===== src/rtl/display_frame_loader_pkg.sv =====
// Shared display definitions: loader state encoding and default panel geometry
// used by the loader, the display driver and the double-buffered memory.
package display_frame_loader_pkg;

  localparam int DISP_ROWS    = 8;
  localparam int DISP_COLUMNS = 32;
  localparam int DISP_WIDTH   = 24;
  localparam int DISP_ROWBITS = $clog2(DISP_ROWS);
  localparam int DISP_COLBITS = $clog2(DISP_COLUMNS);

  typedef enum logic [1:0] {
    IDLE      = 2'd0,
    WRITE     = 2'd1,
    WAIT_FLIP = 2'd2
  } state_t;

endpackage


===== src/rtl/display_raster_counter.sv =====
// Row/column raster counter with clear, advance and explicit wrap.
// clear and advance together land on the pixel after (0,0).
module display_raster_counter #(
  parameter int ROWS    = 8,
  parameter int COLUMNS = 32,
  parameter int ROWBITS = $clog2(ROWS),
  parameter int COLBITS = $clog2(COLUMNS)
) (
  input  logic               clk,
  input  logic               rst,
  input  logic               clear,
  input  logic               advance,
  output logic [ROWBITS-1:0] row,
  output logic [COLBITS-1:0] col,
  output logic               last
);

  localparam logic [ROWBITS-1:0] ROW_MAX = ROWBITS'(ROWS - 1);
  localparam logic [COLBITS-1:0] COL_MAX = COLBITS'(COLUMNS - 1);

  logic [ROWBITS-1:0] base_row, row_n;
  logic [COLBITS-1:0] base_col, col_n;

  always_comb begin
    base_row = clear ? '0 : row;
    base_col = clear ? '0 : col;
    row_n    = base_row;
    col_n    = base_col;
    if (advance) begin
      // compare-and-clear so non-power-of-two geometries wrap correctly
      if (base_col == COL_MAX) begin
        col_n = '0;
        row_n = (base_row == ROW_MAX) ? '0 : base_row + ROWBITS'(1);
      end else begin
        col_n = base_col + COLBITS'(1);
      end
    end
  end

  always_ff @(posedge clk) begin
    if (rst) begin
      row <= '0;
      col <= '0;
    end else begin
      row <= row_n;
      col <= col_n;
    end
  end

  assign last = (row == ROW_MAX) && (col == COL_MAX);

endmodule


===== src/rtl/display_frame_loader.sv =====
// Writes a host pixel stream into the display back buffer in raster order and
// swaps buffers on the driver's frame boundary once a full frame has landed.
module display_frame_loader
  import display_frame_loader_pkg::*;
#(
  parameter int ROWS    = DISP_ROWS,
  parameter int COLUMNS = DISP_COLUMNS,
  parameter int WIDTH   = DISP_WIDTH,
  parameter int ROWBITS = $clog2(ROWS),
  parameter int COLBITS = $clog2(COLUMNS)
) (
  input  logic               clk,
  input  logic               rst,
  input  logic               s_valid,
  output logic               s_ready,
  input  logic               s_sof,
  input  logic [WIDTH-1:0]   s_data,
  input  logic               frame_end,
  output logic               mem_wen,
  output logic [ROWBITS-1:0] mem_wrow,
  output logic [COLBITS-1:0] mem_wcol,
  output logic [WIDTH-1:0]   mem_wdata,
  output logic               mem_flip,
  output logic               busy,
  output logic               sync_err,
  output logic [7:0]         flip_count
);

  localparam bit FIRST_IS_LAST = (ROWS * COLUMNS == 1);

  state_t             state, state_n;
  logic               accept;
  logic               do_write, do_flip, set_err;
  logic               cnt_clear, cnt_adv, cnt_last, wr_last;
  logic [ROWBITS-1:0] cnt_row, wr_row;
  logic [COLBITS-1:0] cnt_col, wr_col;

  assign s_ready = (state != WAIT_FLIP);
  assign busy    = (state != IDLE);
  assign accept  = s_valid & s_ready;

  display_raster_counter #(
    .ROWS(ROWS), .COLUMNS(COLUMNS), .ROWBITS(ROWBITS), .COLBITS(COLBITS)
  ) u_cnt (
    .clk(clk), .rst(rst), .clear(cnt_clear), .advance(cnt_adv),
    .row(cnt_row), .col(cnt_col), .last(cnt_last)
  );

  always_ff @(posedge clk) begin
    if (rst) state <= IDLE;
    else     state <= state_n;
  end

  always_comb begin
    state_n   = state;
    do_write  = 1'b0;
    do_flip   = 1'b0;
    set_err   = 1'b0;
    cnt_clear = 1'b0;
    cnt_adv   = 1'b0;
    wr_row    = cnt_row;
    wr_col    = cnt_col;
    wr_last   = cnt_last;
    case (state)
      IDLE: begin
        // beats before a start-of-frame are dropped
        if (accept && s_sof) begin
          do_write  = 1'b1;
          cnt_clear = 1'b1;
          cnt_adv   = 1'b1;
          wr_row    = '0;
          wr_col    = '0;
          wr_last   = FIRST_IS_LAST;
          state_n   = wr_last ? WAIT_FLIP : WRITE;
        end
      end
      WRITE: begin
        if (accept) begin
          do_write = 1'b1;
          cnt_adv  = 1'b1;
          if (s_sof) begin
            set_err   = 1'b1;
            cnt_clear = 1'b1;
            wr_row    = '0;
            wr_col    = '0;
            wr_last   = FIRST_IS_LAST;
          end
          state_n = wr_last ? WAIT_FLIP : WRITE;
        end
      end
      WAIT_FLIP: begin
        // frame_end is only looked at here, so a pulse coincident with the
        // last write is ignored and the swap waits for the next boundary
        if (frame_end) begin
          do_flip = 1'b1;
          state_n = IDLE;
        end
      end
      default: state_n = IDLE;
    endcase
  end

  always_ff @(posedge clk) begin
    if (rst) begin
      mem_wen    <= 1'b0;
      mem_wrow   <= '0;
      mem_wcol   <= '0;
      mem_wdata  <= '0;
      mem_flip   <= 1'b0;
      sync_err   <= 1'b0;
      flip_count <= 8'd0;
    end else begin
      mem_wen <= do_write;
      if (do_write) begin
        mem_wrow  <= wr_row;
        mem_wcol  <= wr_col;
        mem_wdata <= s_data;
      end
      if (do_flip) begin
        mem_flip   <= ~mem_flip;
        flip_count <= flip_count + 8'd1;
      end
      if (set_err) sync_err <= 1'b1;
    end
  end

endmodule


===== config.mk =====
export PLATFORM = ihp-sg13g2
export DESIGN_NAME = display_frame_loader
export DESIGN_NICKNAME = d
export VERILOG_FILES = /design/src/rtl/display_frame_loader_pkg.sv /design/src/rtl/display_raster_counter.sv /design/src/rtl/display_frame_loader.sv
export SDC_FILE = /design/constraint.sdc
export NUM_CORES = 1
export LEC_CHECK = 0
export BUFFER_PORTS_ARGS = -buffer_cell sg13g2_buf_2
export CORE_ASPECT_RATIO = 0.8
export CORE_UTILIZATION = 30
export CTS_BUF_LIST = sg13g2_buf_2 sg13g2_buf_4 sg13g2_buf_8
export DETAILED_ROUTE_END_ITERATION = 6
export SKIP_LAST_GASP = 1
export SLEW_MARGIN = 20
export SYNTH_ARGS = -nofsm -noshare
export SYNTH_HDL_FRONTEND = slang
export SYNTH_HIERARCHICAL = 1
export SYNTH_SLANG_ARGS = --single-unit
export TNS_END_PERCENT = 1

===== constraint.sdc =====
create_clock -name clk -period 1.1 [get_ports clk]
set_input_delay 0.22 -clock clk [delete_from_list [all_inputs] [get_ports clk]]
set_output_delay 0.22 -clock clk [all_outputs]
set_load 0.01 [all_outputs]

===== ihp-sg13g2_excerpts/config.mk =====
# Some lines of ihp-sg13g2/config.mk
# The design's config.mk overrides what is set with ?=.
export DONT_USE_CELLS += \
sg13g2_lgcp_1 \
sg13g2_sighold \
sg13g2_slgcp_1 \
sg13g2_dfrbp_2
export CORE_MARGIN ?= 17.5
export PLACE_DENSITY ?= 0.65
export MIN_ROUTING_LAYER    ?= Metal2
export MAX_ROUTING_LAYER    ?= Metal5

===== ihp-sg13g2_excerpts/tech.lef =====
# Some lines of ihp-sg13g2/lef/sg13g2_tech.lef
LAYER Metal1
  TYPE ROUTING ;
  DIRECTION HORIZONTAL ;
  PITCH 0.42 ;
  WIDTH 0.16 ;
END Metal1
LAYER Metal2
  TYPE ROUTING ;
  DIRECTION VERTICAL ;
  PITCH 0.48 ;
  WIDTH 0.20 ;
END Metal2
LAYER Metal3
  TYPE ROUTING ;
  DIRECTION HORIZONTAL ;
  PITCH 0.42 ;
  WIDTH 0.20 ;
END Metal3
LAYER Metal4
  TYPE ROUTING ;
  DIRECTION VERTICAL ;
  PITCH 0.48 ;
  WIDTH 0.20 ;
END Metal4
LAYER Metal5
  TYPE ROUTING ;
  DIRECTION HORIZONTAL ;
  PITCH 0.42 ;
  WIDTH 0.20 ;
END Metal5
# Some lines of ihp-sg13g2/lef/sg13g2_stdcell.lef
SITE CoreSite
  CLASS CORE ;
  SIZE 0.48 BY 3.78 ;
END CoreSite

===== ihp-sg13g2_excerpts/setRC.tcl =====
# Some lines of ihp-sg13g2/setRC.tcl
# kohm/um and pF/um, for estimates until the routed wires are extracted.
set_layer_rc -layer Metal2 -resistance 2.53519E-03 -capacitance 1.69121E-04
set_layer_rc -layer Metal3 -resistance 1.54329E-03 -capacitance 1.82832E-04
set_layer_rc -layer Metal4 -resistance 6.31424E-04 -capacitance 1.66454E-04
set_layer_rc -layer Metal5 -resistance 6.84051E-04 -capacitance 8.57431E-05
set_wire_rc -signal -resistance 2.07259E-03 -capacitance 1.73072E-04
set_wire_rc -clock -resistance 2.48603E-03 -capacitance 1.44812E-04

===== ihp-sg13g2_excerpts/cells.lib =====
/* Excerpt of the cell library that the flow read, with its values unchanged. Cells: for some kinds
   of gate, the type with the most instances after synthesis of the first run. Some cells of the
   worst setup path after synthesis of the first run are included. Delay tables are given for some
   arcs of that path. Further tables are examples, with their first few index points only.
   Everything else is left out. */
/* ihp-sg13g2/lib/sg13g2_stdcell_typ_1p20V_25C.lib */
library (sg13g2_stdcell_typ_1p20V_25C) {
  delay_model : table_lookup;
  capacitive_load_unit (1,pf);
  leakage_power_unit : "1pW";
  time_unit : "1ns";
  voltage_unit : "1V";
  nom_temperature : 25;
  nom_voltage : 1.2;
  operating_conditions (sg13g2_stdcell_typ_1p20V_25C) {
    process : 1;
    temperature : 25;
    voltage : 1.2;
  }
  power_lut_template (POWER_7x7ds1) {
    variable_1 : input_transition_time;
    variable_2 : total_output_net_capacitance;
  }
  lu_table_template (TIMING_DELAY_7x7ds1) {
    variable_1 : input_net_transition;
    variable_2 : total_output_net_capacitance;
  }
  power_lut_template (passive_POWER_7x1ds1) {
    variable_1 : input_transition_time;
  }
  cell (sg13g2_a21oi_1) {
    area : 9.072;
    cell_leakage_power : 114.477;
    pin (Y) {
      direction : "output";
      function : "!((A1*A2)+B1)";
      max_capacitance : 0.3;
    }
    pin (A1) {
      direction : "input";
      capacitance : 0.00301392;
      rise_capacitance : 0.00298592;
      fall_capacitance : 0.00304192;
    }
    pin (A2) {
      direction : "input";
      capacitance : 0.00304949;
      rise_capacitance : 0.00309582;
      fall_capacitance : 0.00300316;
    }
    pin (B1) {
      direction : "input";
      capacitance : 0.00287829;
      rise_capacitance : 0.0029488;
      fall_capacitance : 0.00280779;
    }
  }
  cell (sg13g2_buf_4) {
    area : 14.5152;
    pin (X) {
      direction : "output";
      function : "A";
      max_capacitance : 1.2;
      timing () {
        related_pin : "A";
        timing_sense : positive_unate;
        timing_type : combinational;
        cell_fall (TIMING_DELAY_7x7ds1) {
          index_1 ("0.0186, 0.0966, 0.174, 0.3294, 0.6408, 1.263, 2.5074");
          index_2 ("0.001, 0.0936, 0.156, 0.2592, 0.432, 0.72, 1.2");
          values ( \
            "0.0624446, 0.126646, 0.162059, 0.219971, 0.3164, 0.47678, 0.744084", \
            "0.0998451, 0.165055, 0.200625, 0.258456, 0.354944, 0.515315, 0.782426", \
            "0.124525, 0.191821, 0.227359, 0.285247, 0.381483, 0.541902, 0.809068", \
            "0.159644, 0.231784, 0.267445, 0.325087, 0.421314, 0.581694, 0.848629", \
            "0.206049, 0.287523, 0.324136, 0.381138, 0.476863, 0.636349, 0.903047", \
            "0.260422, 0.356317, 0.393672, 0.451581, 0.546171, 0.704788, 0.970741", \
            "0.316414, 0.433542, 0.476436, 0.536923, 0.632485, 0.792146, 1.05667" \
          );
        }
      }
    }
    pin (A) {
      direction : "input";
      capacitance : 0.00370215;
      rise_capacitance : 0.0038592;
      fall_capacitance : 0.00354511;
    }
  }
  cell (sg13g2_dfrbpq_1) {
    area : 48.9888;
    cell_leakage_power : 510.516;
    pin (Q) {
      direction : "output";
      function : "IQ";
      max_capacitance : 0.3;
    }
    pin (CLK) {
      direction : "input";
      capacitance : 0.00276968;
      rise_capacitance : 0.00296935;
      fall_capacitance : 0.00253673;
      internal_power () {
        rise_power (passive_POWER_7x1ds1) {
          index_1 ("0.0186, 0.0966, 0.174");
          values ( \
            "0.0110468, 0.0106605, 0.0106869" \
          );
        }
      }
    }
    pin (D) {
      direction : "input";
      capacitance : 0.00141962;
      rise_capacitance : 0.00140953;
      fall_capacitance : 0.00142972;
    }
    pin (RESET_B) {
      direction : "input";
      capacitance : 0.00508666;
      rise_capacitance : 0.00509659;
      fall_capacitance : 0.00507838;
    }
    ff (IQ,IQN) {
      clear : "RESET_B'";
      clocked_on : "CLK";
      next_state : "D";
    }
  }
  cell (sg13g2_inv_4) {
    area : 10.8864;
    pin (Y) {
      direction : "output";
      function : "!(A)";
      max_capacitance : 1.2;
      timing () {
        related_pin : "A";
        timing_sense : negative_unate;
        timing_type : combinational;
        cell_rise (TIMING_DELAY_7x7ds1) {
          index_1 ("0.0186, 0.0966, 0.174, 0.3294, 0.6408, 1.263, 2.5074");
          index_2 ("0.001, 0.0936, 0.156, 0.2592, 0.432, 0.72, 1.2");
          values ( \
            "0.01671, 0.0844096, 0.127816, 0.19952, 0.319393, 0.519524, 0.852236", \
            "0.031066, 0.126824, 0.17191, 0.243966, 0.363921, 0.563875, 0.897199", \
            "0.0379709, 0.16034, 0.210845, 0.285806, 0.406411, 0.6062, 0.939507", \
            "0.0459545, 0.212193, 0.275806, 0.363018, 0.491678, 0.694287, 1.02737", \
            "0.0547583, 0.287164, 0.373185, 0.487323, 0.642389, 0.864387, 1.20605", \
            "0.0626853, 0.384039, 0.507319, 0.662527, 0.868879, 1.14411, 1.53181", \
            "0.0663318, 0.503964, 0.678712, 0.903827, 1.19042, 1.56368, 2.05668" \
          );
        }
      }
    }
    pin (A) {
      direction : "input";
      capacitance : 0.0112211;
      rise_capacitance : 0.0114223;
      fall_capacitance : 0.0110198;
    }
  }
  cell (sg13g2_nand2_1) {
    area : 7.2576;
    cell_leakage_power : 81.2456;
    pin (Y) {
      direction : "output";
      function : "!(A*B)";
      max_capacitance : 0.3;
      internal_power () {
        related_pin : "B";
        rise_power (POWER_7x7ds1) {
          index_1 ("0.0186, 0.0966");
          index_2 ("0.001, 0.0234, 0.039");
          values ( \
            "0.00191815, 0.00206323, 0.00203896", \
            "0.00176814, 0.00192937, 0.00193448" \
          );
        }
      }
    }
    pin (A) {
      direction : "input";
      capacitance : 0.00288593;
      rise_capacitance : 0.00292764;
      fall_capacitance : 0.00284422;
    }
    pin (B) {
      direction : "input";
      capacitance : 0.00297812;
      rise_capacitance : 0.00309603;
      fall_capacitance : 0.0028602;
    }
  }
  cell (sg13g2_nand2b_1) {
    area : 9.072;
    pin (Y) {
      direction : "output";
      function : "!(!A_N*B)";
      max_capacitance : 0.3;
      timing () {
        related_pin : "B";
        timing_sense : negative_unate;
        timing_type : combinational;
        cell_fall (TIMING_DELAY_7x7ds1) {
          index_1 ("0.0186, 0.0966, 0.174, 0.3294, 0.6408, 1.263, 2.5074");
          index_2 ("0.001, 0.0234, 0.039, 0.0648, 0.108, 0.18, 0.3");
          values ( \
            "0.0378554, 0.132506, 0.196462, 0.302053, 0.478916, 0.773413, 1.26427", \
            "0.0611691, 0.167966, 0.232847, 0.338875, 0.515902, 0.81089, 1.30158", \
            "0.0754259, 0.198831, 0.266945, 0.37446, 0.551809, 0.846785, 1.33795", \
            "0.0940075, 0.24977, 0.326231, 0.441276, 0.622631, 0.918241, 1.40941", \
            "0.118875, 0.329258, 0.423382, 0.556032, 0.754215, 1.0608, 1.55492", \
            "0.15409, 0.447406, 0.570418, 0.737968, 0.97323, 1.31611, 1.83709", \
            "0.205912, 0.609021, 0.783527, 1.00924, 1.31097, 1.72908, 2.32408" \
          );
        }
      }
    }
    pin (A_N) {
      direction : "input";
      capacitance : 0.00224218;
      rise_capacitance : 0.0022721;
      fall_capacitance : 0.00221226;
    }
    pin (B) {
      direction : "input";
      capacitance : 0.00302537;
      rise_capacitance : 0.00314371;
      fall_capacitance : 0.00290704;
    }
  }
  cell (sg13g2_nor2_1) {
    area : 7.2576;
    cell_leakage_power : 82.9235;
    pin (Y) {
      direction : "output";
      function : "!(A+B)";
      max_capacitance : 0.3;
    }
    pin (A) {
      direction : "input";
      capacitance : 0.00304068;
      rise_capacitance : 0.00301218;
      fall_capacitance : 0.00306918;
    }
    pin (B) {
      direction : "input";
      capacitance : 0.00291906;
      rise_capacitance : 0.00299277;
      fall_capacitance : 0.00284534;
    }
  }
  cell (sg13g2_xnor2_1) {
    area : 14.5152;
    cell_leakage_power : 194.767;
    pin (Y) {
      direction : "output";
      function : "!(A^B)";
      max_capacitance : 0.3;
    }
    pin (A) {
      direction : "input";
      capacitance : 0.00562179;
      rise_capacitance : 0.00565498;
      fall_capacitance : 0.0055886;
    }
    pin (B) {
      direction : "input";
      capacitance : 0.00508831;
      rise_capacitance : 0.00510961;
      fall_capacitance : 0.00506701;
    }
  }
}

The excerpt's cells in the synthesized netlist of the first run
{ "synth_cell_usage": {"columns": ["lib_cell", "n", "area_um2"], "rows": [
  ["dfrbpq_1", 53, 2596.4],
  ["nand2_1", 52, 377.4],
  ["nor2_1", 29, 210.5],
  ["a21oi_1", 28, 254.0],
  ["xnor2_1", 7, 101.6],
  ["nand2b_1", 4, 36.3],
  ["buf_4", 3, 43.5],
  ["inv_4", 1, 10.9],
  ["types not in the excerpt (20)", 65, 685.5],
  ["total", 242, 4316.1]
]} }

Slew, load and delay along the worst setup path after synthesis of the first run
Ideal clock, no wire load.
{ "synth_launch": {"kind": "in2reg", "port_arrival_ns": 0.2200} }
{ "synth_arcs": {"columns": ["lib_cell", "arc", "edge_in_out", "input_slew_ns", "output_load_pF", "arc_delay_ns"], "rows": [
  ["nor2b_1", "B_N to Y", "rise to rise", 0.0000, 0.0057, 0.0916],
  ["nand2b_1", "B to Y", "rise to fall", 0.0736, 0.0036, 0.0660],
  ["buf_4", "A to X", "fall to fall", 0.0410, 0.0288, 0.0926],
  ["inv_4", "A to Y", "fall to rise", 0.0373, 0.0329, 0.0458],
  ["buf_8", "A to X", "rise to rise", 0.0437, 0.0458, 0.0856],
  ["nand3_1", "B to Y", "rise to fall", 0.0370, 0.0159, 0.1509],
  ["nor3_2", "C to Y", "fall to rise", 0.1570, 0.0051, 0.1009],
  ["mux2_1", "S to X", "rise to fall", 0.0894, 0.0014, 0.1702]
]} }
{ "synth_path_end": {"t_arrival_ns": 1.0236, "t_required_ns": 0.9783, "setup_slack_ns": -0.0453} }

==> results of run 1 <==
==> registers in the layout, summed over array words and instances, names as in the netlist <==
name	flops
mem_flip	1
mem_wcol	5
state	2
mem_wrow	3
u_cnt/row	3
u_cnt/col	5
mem_wdata	24
mem_wen	1
flip_count	8
sync_err	1
==> cells by family after synthesis <==
family	after synthesis
AND/OR/NAND/NOR	112
multiplexers	2
AO/OA/AOI/OAI	39
flip-flops	53
buffers and inverters	21
XOR/XNOR	13
other	2
==> area by class of cell <==
type                       count  area (um2)
clock buffer                   9         131
fill                         898        8440
sequential                    53        2600
tie                           53         385
multi-input combinational    166        1510
timing repair buffer         111         991
clock inverter                 3        16.3
inverter                       8        49.0
==> metal layers <==
metal   part of all wire  GRT usage  up-vias
Metal5                 0          0        -
Metal4            0.0013          0        0
Metal3              0.50     0.0886        4
Metal2              0.50      0.117      833
Metal1                 -          -     1103
==> Yosys cell counts <==
| master | number |
|---|---|
| dfrbpq_1 | 53 |
| nand2_1 | 52 |
| nor2_1 | 29 |
| a21oi_1 | 28 |
| a22oi_1 | 9 |
| inv_1 | 7 |
| xnor2_1 | 7 |
| buf_1 | 6 |
| xor2_1 | 6 |
| nand2b_1 | 4 |
| nand3_1 | 4 |
| nor3_1 | 4 |
| buf_4 | 3 |
| nand4_1 | 3 |
| nor2b_1 | 3 |
| or3_1 | 3 |
| and2_1 | 2 |
| buf_2 | 2 |
| buf_8 | 2 |
| mux2_1 | 2 |
| nor3_2 | 2 |
| nor4_1 | 2 |
| o21ai_1 | 2 |
| or2_1 | 2 |
| tiehi | 2 |
| inv_4 | 1 |
| nand3b_1 | 1 |
| nor2_2 | 1 |
==> timing repair <==
action | CTS | global route
gates cloned | 0 | 0
setup buffers | 0 | 1
endpoints found under the setup margin | 1 | 13
resized for setup | 1 | 3
==> metrics by stage <==
| step | util | cell area (um2) | power [mW] | instances | hold WS (ns) |
|---|---|---|---|---|---|
| 4_1_cts | 0.401 | 5670 | 3.71 | 402 | 0.118 |
| 3_5_place_dp | 0.391 | 5520 | 2.97 | 390 | 0.287 |
| 5_1_grt | 0.402 | 5680 | 3.81 | 403 | 0.105 |
| 2_1_floorplan | - | 4690 | 2.84 | 293 | 0.276 |
| 3_3_place_gp | 0.391 | 5520 | 2.97 | 390 | 0.284 |
| 6_report | 0.402 | 5680 | 3.67 | 403 | 0.141 |
==> final timing paths <==
check | startpoint | end | slack (ns) | depth (start not counted)
setup / recovery | state[0] | u_cnt/col[2] | 0.09 | 7
hold / removal | s_data[11] | mem_wdata[11] | 0.14 | 3
setup reg to reg | state[0] | u_cnt/col[2] | 0.09 | 7
hold reg to reg | mem_wdata[18] | mem_wdata[18] | 0.30 | 2
==> power by group <==
| group | internal [mW] | switching [mW] |
|---|---|---|
| registers | 2.66 | 0.0171 |
| clock network | 0.310 | 0.428 |
| logic | 0.109 | 0.140 |
==> critical path: cells and delay by family, from the launching register on <==
family	cells	cell delay, ns
simple gates	4	0.39
flops	1	0.23
buf+inv	2	0.18
xor+xnor	1	0.10
==> metrics, run 1 <==
min Tclk post-route=1.01 ns; Slew @ Worst Pin=0.199 ns; WL Metal4=11 um; vias in the first global route=2127; RD Place Congestion=0.505; Metal2 wire length=4280 um; Yosys Warn Count=4; VDD IR max=7.74 mV; first-pass GRT wire length=13300 um; Final nets=431; Clk Latency, worst-skew pair=0.24 ns; pre-CTS setup slack=-0.00312 ns; Setup Skew=0.00507 ns; dpl hpwl=6860 um; unrepaired setup endpoints after global routing=yes; vias post-DR=1940; largest family of logic cells by synthesized area=simple AND/OR/NAND/NOR gates; most frequent cell on the critical path=nor2_1; synth unique cells=28; number of max-cap violations=0; Yosys reg bits=53; layout cell share with drive strength beyond 1=0.246; Crit Path Class=reg -> reg; xor/xnor cell area share of the yosys netlist=0.0437; Final Setup Violations=0; Syn Inst Count=242; CTS tree=built; share of the synthesized area in the top cell type=0.602; die width=169 um; largest net degree at the start of global routing=9; CP required=1.21 ns; Max stage delay on crit path=0.23 ns; number of antenna violations at the first check in global routing=0; synthesized cell area=0.00432 mm2; Seq/Total Area, Yosys=0.602; most frequent cells in the layout=buf_2, tiehi, nand2_1, dfrbpq_1, nor2_1; Metal3 WL=4220 um; startpoint types=register; Clock Path Buffers=2; Critical Path End Type=register; outcome=finished, final reports clean; Worst slew margin=0.921; std cell rows=28; power per cell area=645 mW/mm2; number of iterations in the first detailed-routing pass=4; DR WL/cell=21.1 um; Final WS setup=0.0917 ns; Cell Chain, Critical Path=nor2_1 > nand2b_1 > inv_4 > nand3_1 > buf_2 > xor2_1 > nor2_1; drt initial violations=80; HP Class=in -> reg; Pleak=547 nW; die height=142 um; Clock transition at path regs=0.05 ns; Clock Tree Root=buf_4; clock buffer count from CTS=9; simple-gate portion of the synthesized area=0.211; Pins Over Slew Limit=0; Tcrit/Tclk final=0.917; biggest area consumer among synthesized cells=dfrbpq_1; PortBufs=73; compound-gate portion of the synthesized area=0.0857; hold-fix buffers at CTS=0; total grt overflow=0; number of diodes=0; area grow syn2layout=31.6%; n_taps=0; initial core utilization=0.306; max-fanout violation count=0; CTS H-tree depth=3; # clock sinks=53; commonest non-fill, non-tap cell in the layout=buf_2; GRT Overall Usage=0.0506; Residual DRC=0; final hold vios=0; CP max FO=5; vias per cell=4.81; DRT antenna net count=0; I/O pin cnt=74; top achievable clock speed=0.992 GHz; setup_tns=0 ns; DRT Wirelength=8510 um; full die area=0.0241 mm2; Core Footprint=0.0141 mm2; mux share of post-synthesis cell area=0.00841; main area contributors after synthesis=dfrbpq_1, nand2_1, a21oi_1, nor2_1, xnor2_1; syn avg cell area=17.8 um2; crit path DAT=1.12 ns; Crit-path slowest cell=dfrbpq_1
Power figures use the tool's default switching activity.
==> run 2: changes to the inputs <==
Settings changed: CTS_CLUSTER_SIZE set to 4.
Clock period 1.1 ns to 1.3 ns, I/O delays scaled along.
==> metrics, run 2 (synthesized netlist as in run 1, its figures left out) <==
unrepaired setup endpoints after global routing=no; full die area=0.0241 mm2; std cell rows=28; Clock transition at path regs=0.05 ns; Power Internal=2.60 mW; Residual DRC=0; Clk Latency, worst-skew pair=0.23 ns; drt initial violations=100; DRT Wirelength=8560 um; Tcrit/Tclk final=0.863; most frequent cells in the layout=buf_2, dfrbpq_1, tiehi; Clock Path Buffers=2; vias in the first global route=2112; min Tclk post-route=1.12 ns; Clock power frac=0.198; sequential share of power=0.737; VDD IR max=5.98 mV; CTS tree=built; Core Footprint=0.0141 mm2; Pleak=549 nW; GRT Overall Usage=0.0500; Top reg by flops=mem_wdata; CP max FO=7; number of antenna violations at the first check in global routing=0; commonest non-fill, non-tap cell in the layout=buf_2; final instance area=0.00556 mm2; Worst slew margin=0.922; Critical Path End Type=primary output; number of iterations in the first detailed-routing pass=4; final hold slack=0.193 ns; HP Class=in -> reg; Comb pwr share=0.065; power per cell area=554 mW/mm2; vias post-DR=1911; Setup Skew=0.00515 ns; CP required=1.04 ns; hold-fix buffers at CTS=0; I/O pin cnt=74; initial core utilization=0.306; placed cell area=0.00541 mm2; RD Place Congestion=0.508; Clock Tree Root=buf_4; number of max-cap violations=0; Final nets=417; outcome=finished, final reports clean; DRT antenna net count=0; layout cell share with drive strength beyond 1=0.239; die width=169 um; Crit Path Class=reg -> out; PortBufs=73; Filler cells=935; Slew @ Worst Pin=0.196 ns; biggest regs=mem_wdata (24), flip_count (8); DR WL/cell=22.0 um; number of diodes=0; setup bufs post-CTS=0; final hold vios=0; clock buffer count from CTS=9; max-fanout violation count=0; Pins Over Slew Limit=0; first-pass GRT wire length=13300 um; max reg flops=24; largest net degree at the start of global routing=9; die height=142 um; n_taps=0; dpl hpwl=7070 um; vias per cell=4.91; Power Total=3.08 mW; Resized Gates After CTS=0; CTS H-tree depth=3; crit path DAT=0.86 ns; Final Setup Violations=0; top achievable clock speed=0.891 GHz; startpoint types=register; # clock sinks=53; setup_tns=0 ns; area grow syn2layout=28.8%; total grt overflow=0; sw frac=0.155; Switching Power=478 uW
run 2: power groups by stage:
stage	registers [mW]	clock network, mW	logic (mW)
6_report	2.27	0.609	0.202
4_1_cts	2.27	0.642	0.204
3_5_place_dp	2.30	0	0.204
5_1_grt	2.27	0.704	0.229
3_3_place_gp	2.30	0	0.201
2_1_floorplan	2.31	0	0.0996
run 2: final cells by class:
class                      instances  area, um2  area share
timing repair buffer              97        878       0.158
sequential                        53       2600       0.467
inverter                           8       49.0     0.00881
clock buffer                       9        131      0.0235
tie                               53        385      0.0692
clock inverter                     3       16.3     0.00294
multi-input combinational        166       1500       0.271
run 2: critical path, stage by stage, from the launching register on:
cell	delay (ns)
dfrbpq_1	0.25
nor2b_1	0.23
inv_1	0.07
buf_2	0.09
run 2: per-layer routing:
metal	up-vias	part of all wire	wire length [um]	GRT usage
Metal1	1081	-	-	-
Metal2	820	0.51	4330	0.112
Metal3	10	0.49	4200	0.0904
Metal4	0	0.0032	27	0
Metal5	-	0	0	0
run 2: worst paths after layout:
kind	from	endpoint	slack [ns]	depth (start not counted)
hold / removal	s_data[16]	mem_wdata[16]	0.19	3
setup reg to reg	state[1]	u_cnt/col[4]	0.18	7
hold reg to reg	sync_err	sync_err	0.30	2
setup / recovery	state[1]	s_ready	0.18	3
run 2: through the flow:
step / util / setup slack, ns / cells
6_report: 0.394 / 0.178 / 389
5_1_grt: 0.394 / 0.0697 / 389
4_1_cts: 0.394 / 0.151 / 389
3_5_place_dp: 0.383 / 0.0473 / 377
3_3_place_gp: 0.383 / 0.127 / 377
2_1_floorplan: - / 0.115 / 293
==> run 3: changes to the inputs <==
Settings changed: SLEW_MARGIN 20 to 5, SYNTH_HIERARCHICAL 1 to unset.
==> metrics, run 3 <==
number of antenna violations at the first check in global routing=0; crit path DAT=0.88 ns; Metal3 WL=4190 um; Comb pwr share=0.066; # clock sinks=53; die width=171 um; area grow syn2layout=27.5%; Filler cells=927; share of the synthesized area in the top cell type=0.583; total grt overflow=0; DRT antenna net count=0; most frequent cells in the layout=buf_2, nand2_1, dfrbpq_1, tiehi, a21oi_1; FF-to-FF Start=u_cnt.col[2]; setup_tns=0 ns; Residual DRC=0; largest net degree at the start of global routing=9; Final nets=432; Top Layer Used=Metal4; Top reg by flops=mem_wdata; max reg flops=24; outcome=finished, final reports clean; commonest non-fill, non-tap cell in the layout=buf_2; final instance area=0.00568 mm2; CP required=1.04 ns; number of iterations in the first detailed-routing pass=4; Setup Skew=0.00712 ns; startpoint types=register; I/O pin cnt=74; last element of the critical path=s_ready; DRT Wirelength=9010 um; FF-to-FF setup slack=0.19 ns; Pleak=560 nW; Seq/Total Area, Yosys=0.583; Tcrit/Tclk final=0.878; Max stage delay on crit path=0.24 ns; initial core utilization=0.310; biggest regs=mem_wdata (24), flip_count (8); Post-synth top flop=dfrbpq_1; setup bufs post-CTS=0; power per cell area=545 mW/mm2; vias post-DR=2056; Yosys reg bits=53; Metal2 wire length=4770 um; biggest area consumer among synthesized cells=dfrbpq_1; most frequent cell after synthesis=nand2_1; vias in the first global route=2212; Worst R2R Path Depth=4; pre-CTS setup slack=0.120 ns; Yosys Warn Count=1; Crit Path Class=reg -> out; Switching Power=501 uW; Final WS setup=0.159 ns; DR WL/cell=22.3 um; main area contributors after synthesis=dfrbpq_1, nand2_1, a21oi_1, nor2_1, a22oi_1; commonest cells in the netlist=nand2_1, dfrbpq_1, a21oi_1; Slew @ Worst Pin=0.230 ns; synthesized cell area=0.00445 mm2; CTS H-tree depth=3; unrepaired setup endpoints after global routing=no; Clock power frac=0.203; VDD IR max=6.97 mV; die height=144 um; CP max FO=6; sw frac=0.162; clock buffer count from CTS=9; synth unique cells=31; n_taps=0; Cell Chain, Critical Path=nor2b_1 > inv_2 > buf_2; Power Total=3.10 mW; placed cell area=0.00553 mm2; number of diodes=0; number of max-cap violations=0; Critical Path End Type=primary output; max-fanout violation count=0; std cell rows=28; Clk Latency, worst-skew pair=0.24 ns; Resized Gates After CTS=0; layout cell share with drive strength beyond 1=0.238; CP Launch Point=state[1]; Clock transition at path regs=0.05 ns; min Tclk post-route=1.14 ns; first-pass GRT wire length=14000 um; drt initial violations=58; Clock Tree Root=buf_4; Worst slew margin=0.908; Crit-path slowest cell=dfrbpq_1; Clock Path Buffers=2; WL Metal4=39 um; GRT Overall Usage=0.0509; Pins Over Slew Limit=0; CTS tree=built; vias per cell=5.09; HP Class=in -> reg; syn avg cell area=17.3 um2; PortBufs=73; Power Internal=2.59 mW; Final Setup Violations=0; dpl hpwl=7200 um; full die area=0.0247 mm2; top achievable clock speed=0.876 GHz; Core Footprint=0.0144 mm2; RD Place Congestion=0.476; Worst R2R End=u_cnt.row[1]; Syn Inst Count=258; final hold slack=0.186 ns; sequential share of power=0.731; hold-fix buffers at CTS=0; final hold vios=0
run 3: cell types whose count changed in the layout (fill, tap and decap cells not counted), sizes merged, moves of 3 or more:
cell   previous run  this run
o21ai             2         5
nor2             30        25
nand2            52        56
a21oi            28        35
run 3: kinds of logic after synthesis:
kind of cell,count (synthesis),synth area share
AOI/OAI and AO/OA,49,0.103
other,1,0.00163
buffers and inverters,21,0.0403
xor gates and xnor gates,10,0.0326
and+or+nand+nor,121,0.226
muxes,3,0.0130
DFF,53,0.583
run 3: critical path: cells and delay by family (launching register included):
family                 cells  cell delay, ns
AND/OR/NAND/NOR            1            0.20
buffers and inverters      2            0.21
flip-flops                 1            0.24
run 3: power groups by stage:
stage	clock network [mW]	logic (mW)	registers, mW
after detailed placement	0	0.204	2.30
after global routing	0.718	0.228	2.26
after global placement	0	0.201	2.30
after floorplan	0	0.103	2.30
final	0.628	0.203	2.26
after CTS	0.653	0.205	2.26
run 3: through the flow:
stage / utilization / std cells
after floorplan: - / 310
after global placement: 0.385 / 392
after detailed placement: 0.385 / 392
after CTS: 0.395 / 404
after global routing: 0.395 / 404
final: 0.395 / 404
run 3: layout make-up:
class | instances | area, um2 | area share
clock buffer | 9 | 131 | 0.0230
clock inverter | 3 | 16.3 | 0.00288
inverter | 6 | 34.5 | 0.00607
multi-input combinational | 183 | 1670 | 0.294
sequential | 53 | 2600 | 0.457
tie | 53 | 385 | 0.0677
timing repair buffer | 97 | 846 | 0.149
run 3: metal layers:
layer | vias to the layer above | GRT usage
Metal5 | - | 0
Metal3 | 12 | 0.0859
Metal2 | 899 | 0.122
Metal1 | 1145 | -
Metal4 | 0 | 0
run 3: how the worst min path moves through the flow:
stage	from	end	slack [ns]	cells after the start
after global placement	mem_wdata[9]	mem_wdata[9]	0.28	2
after CTS	s_data[12]	mem_wdata[12]	0.17	3
after global routing	s_data[12]	mem_wdata[12]	0.16	3
final	s_data[13]	mem_wdata[13]	0.19	3
after floorplan	sync_err	sync_err	0.29	2
after detailed placement	sync_err	sync_err	0.29	2
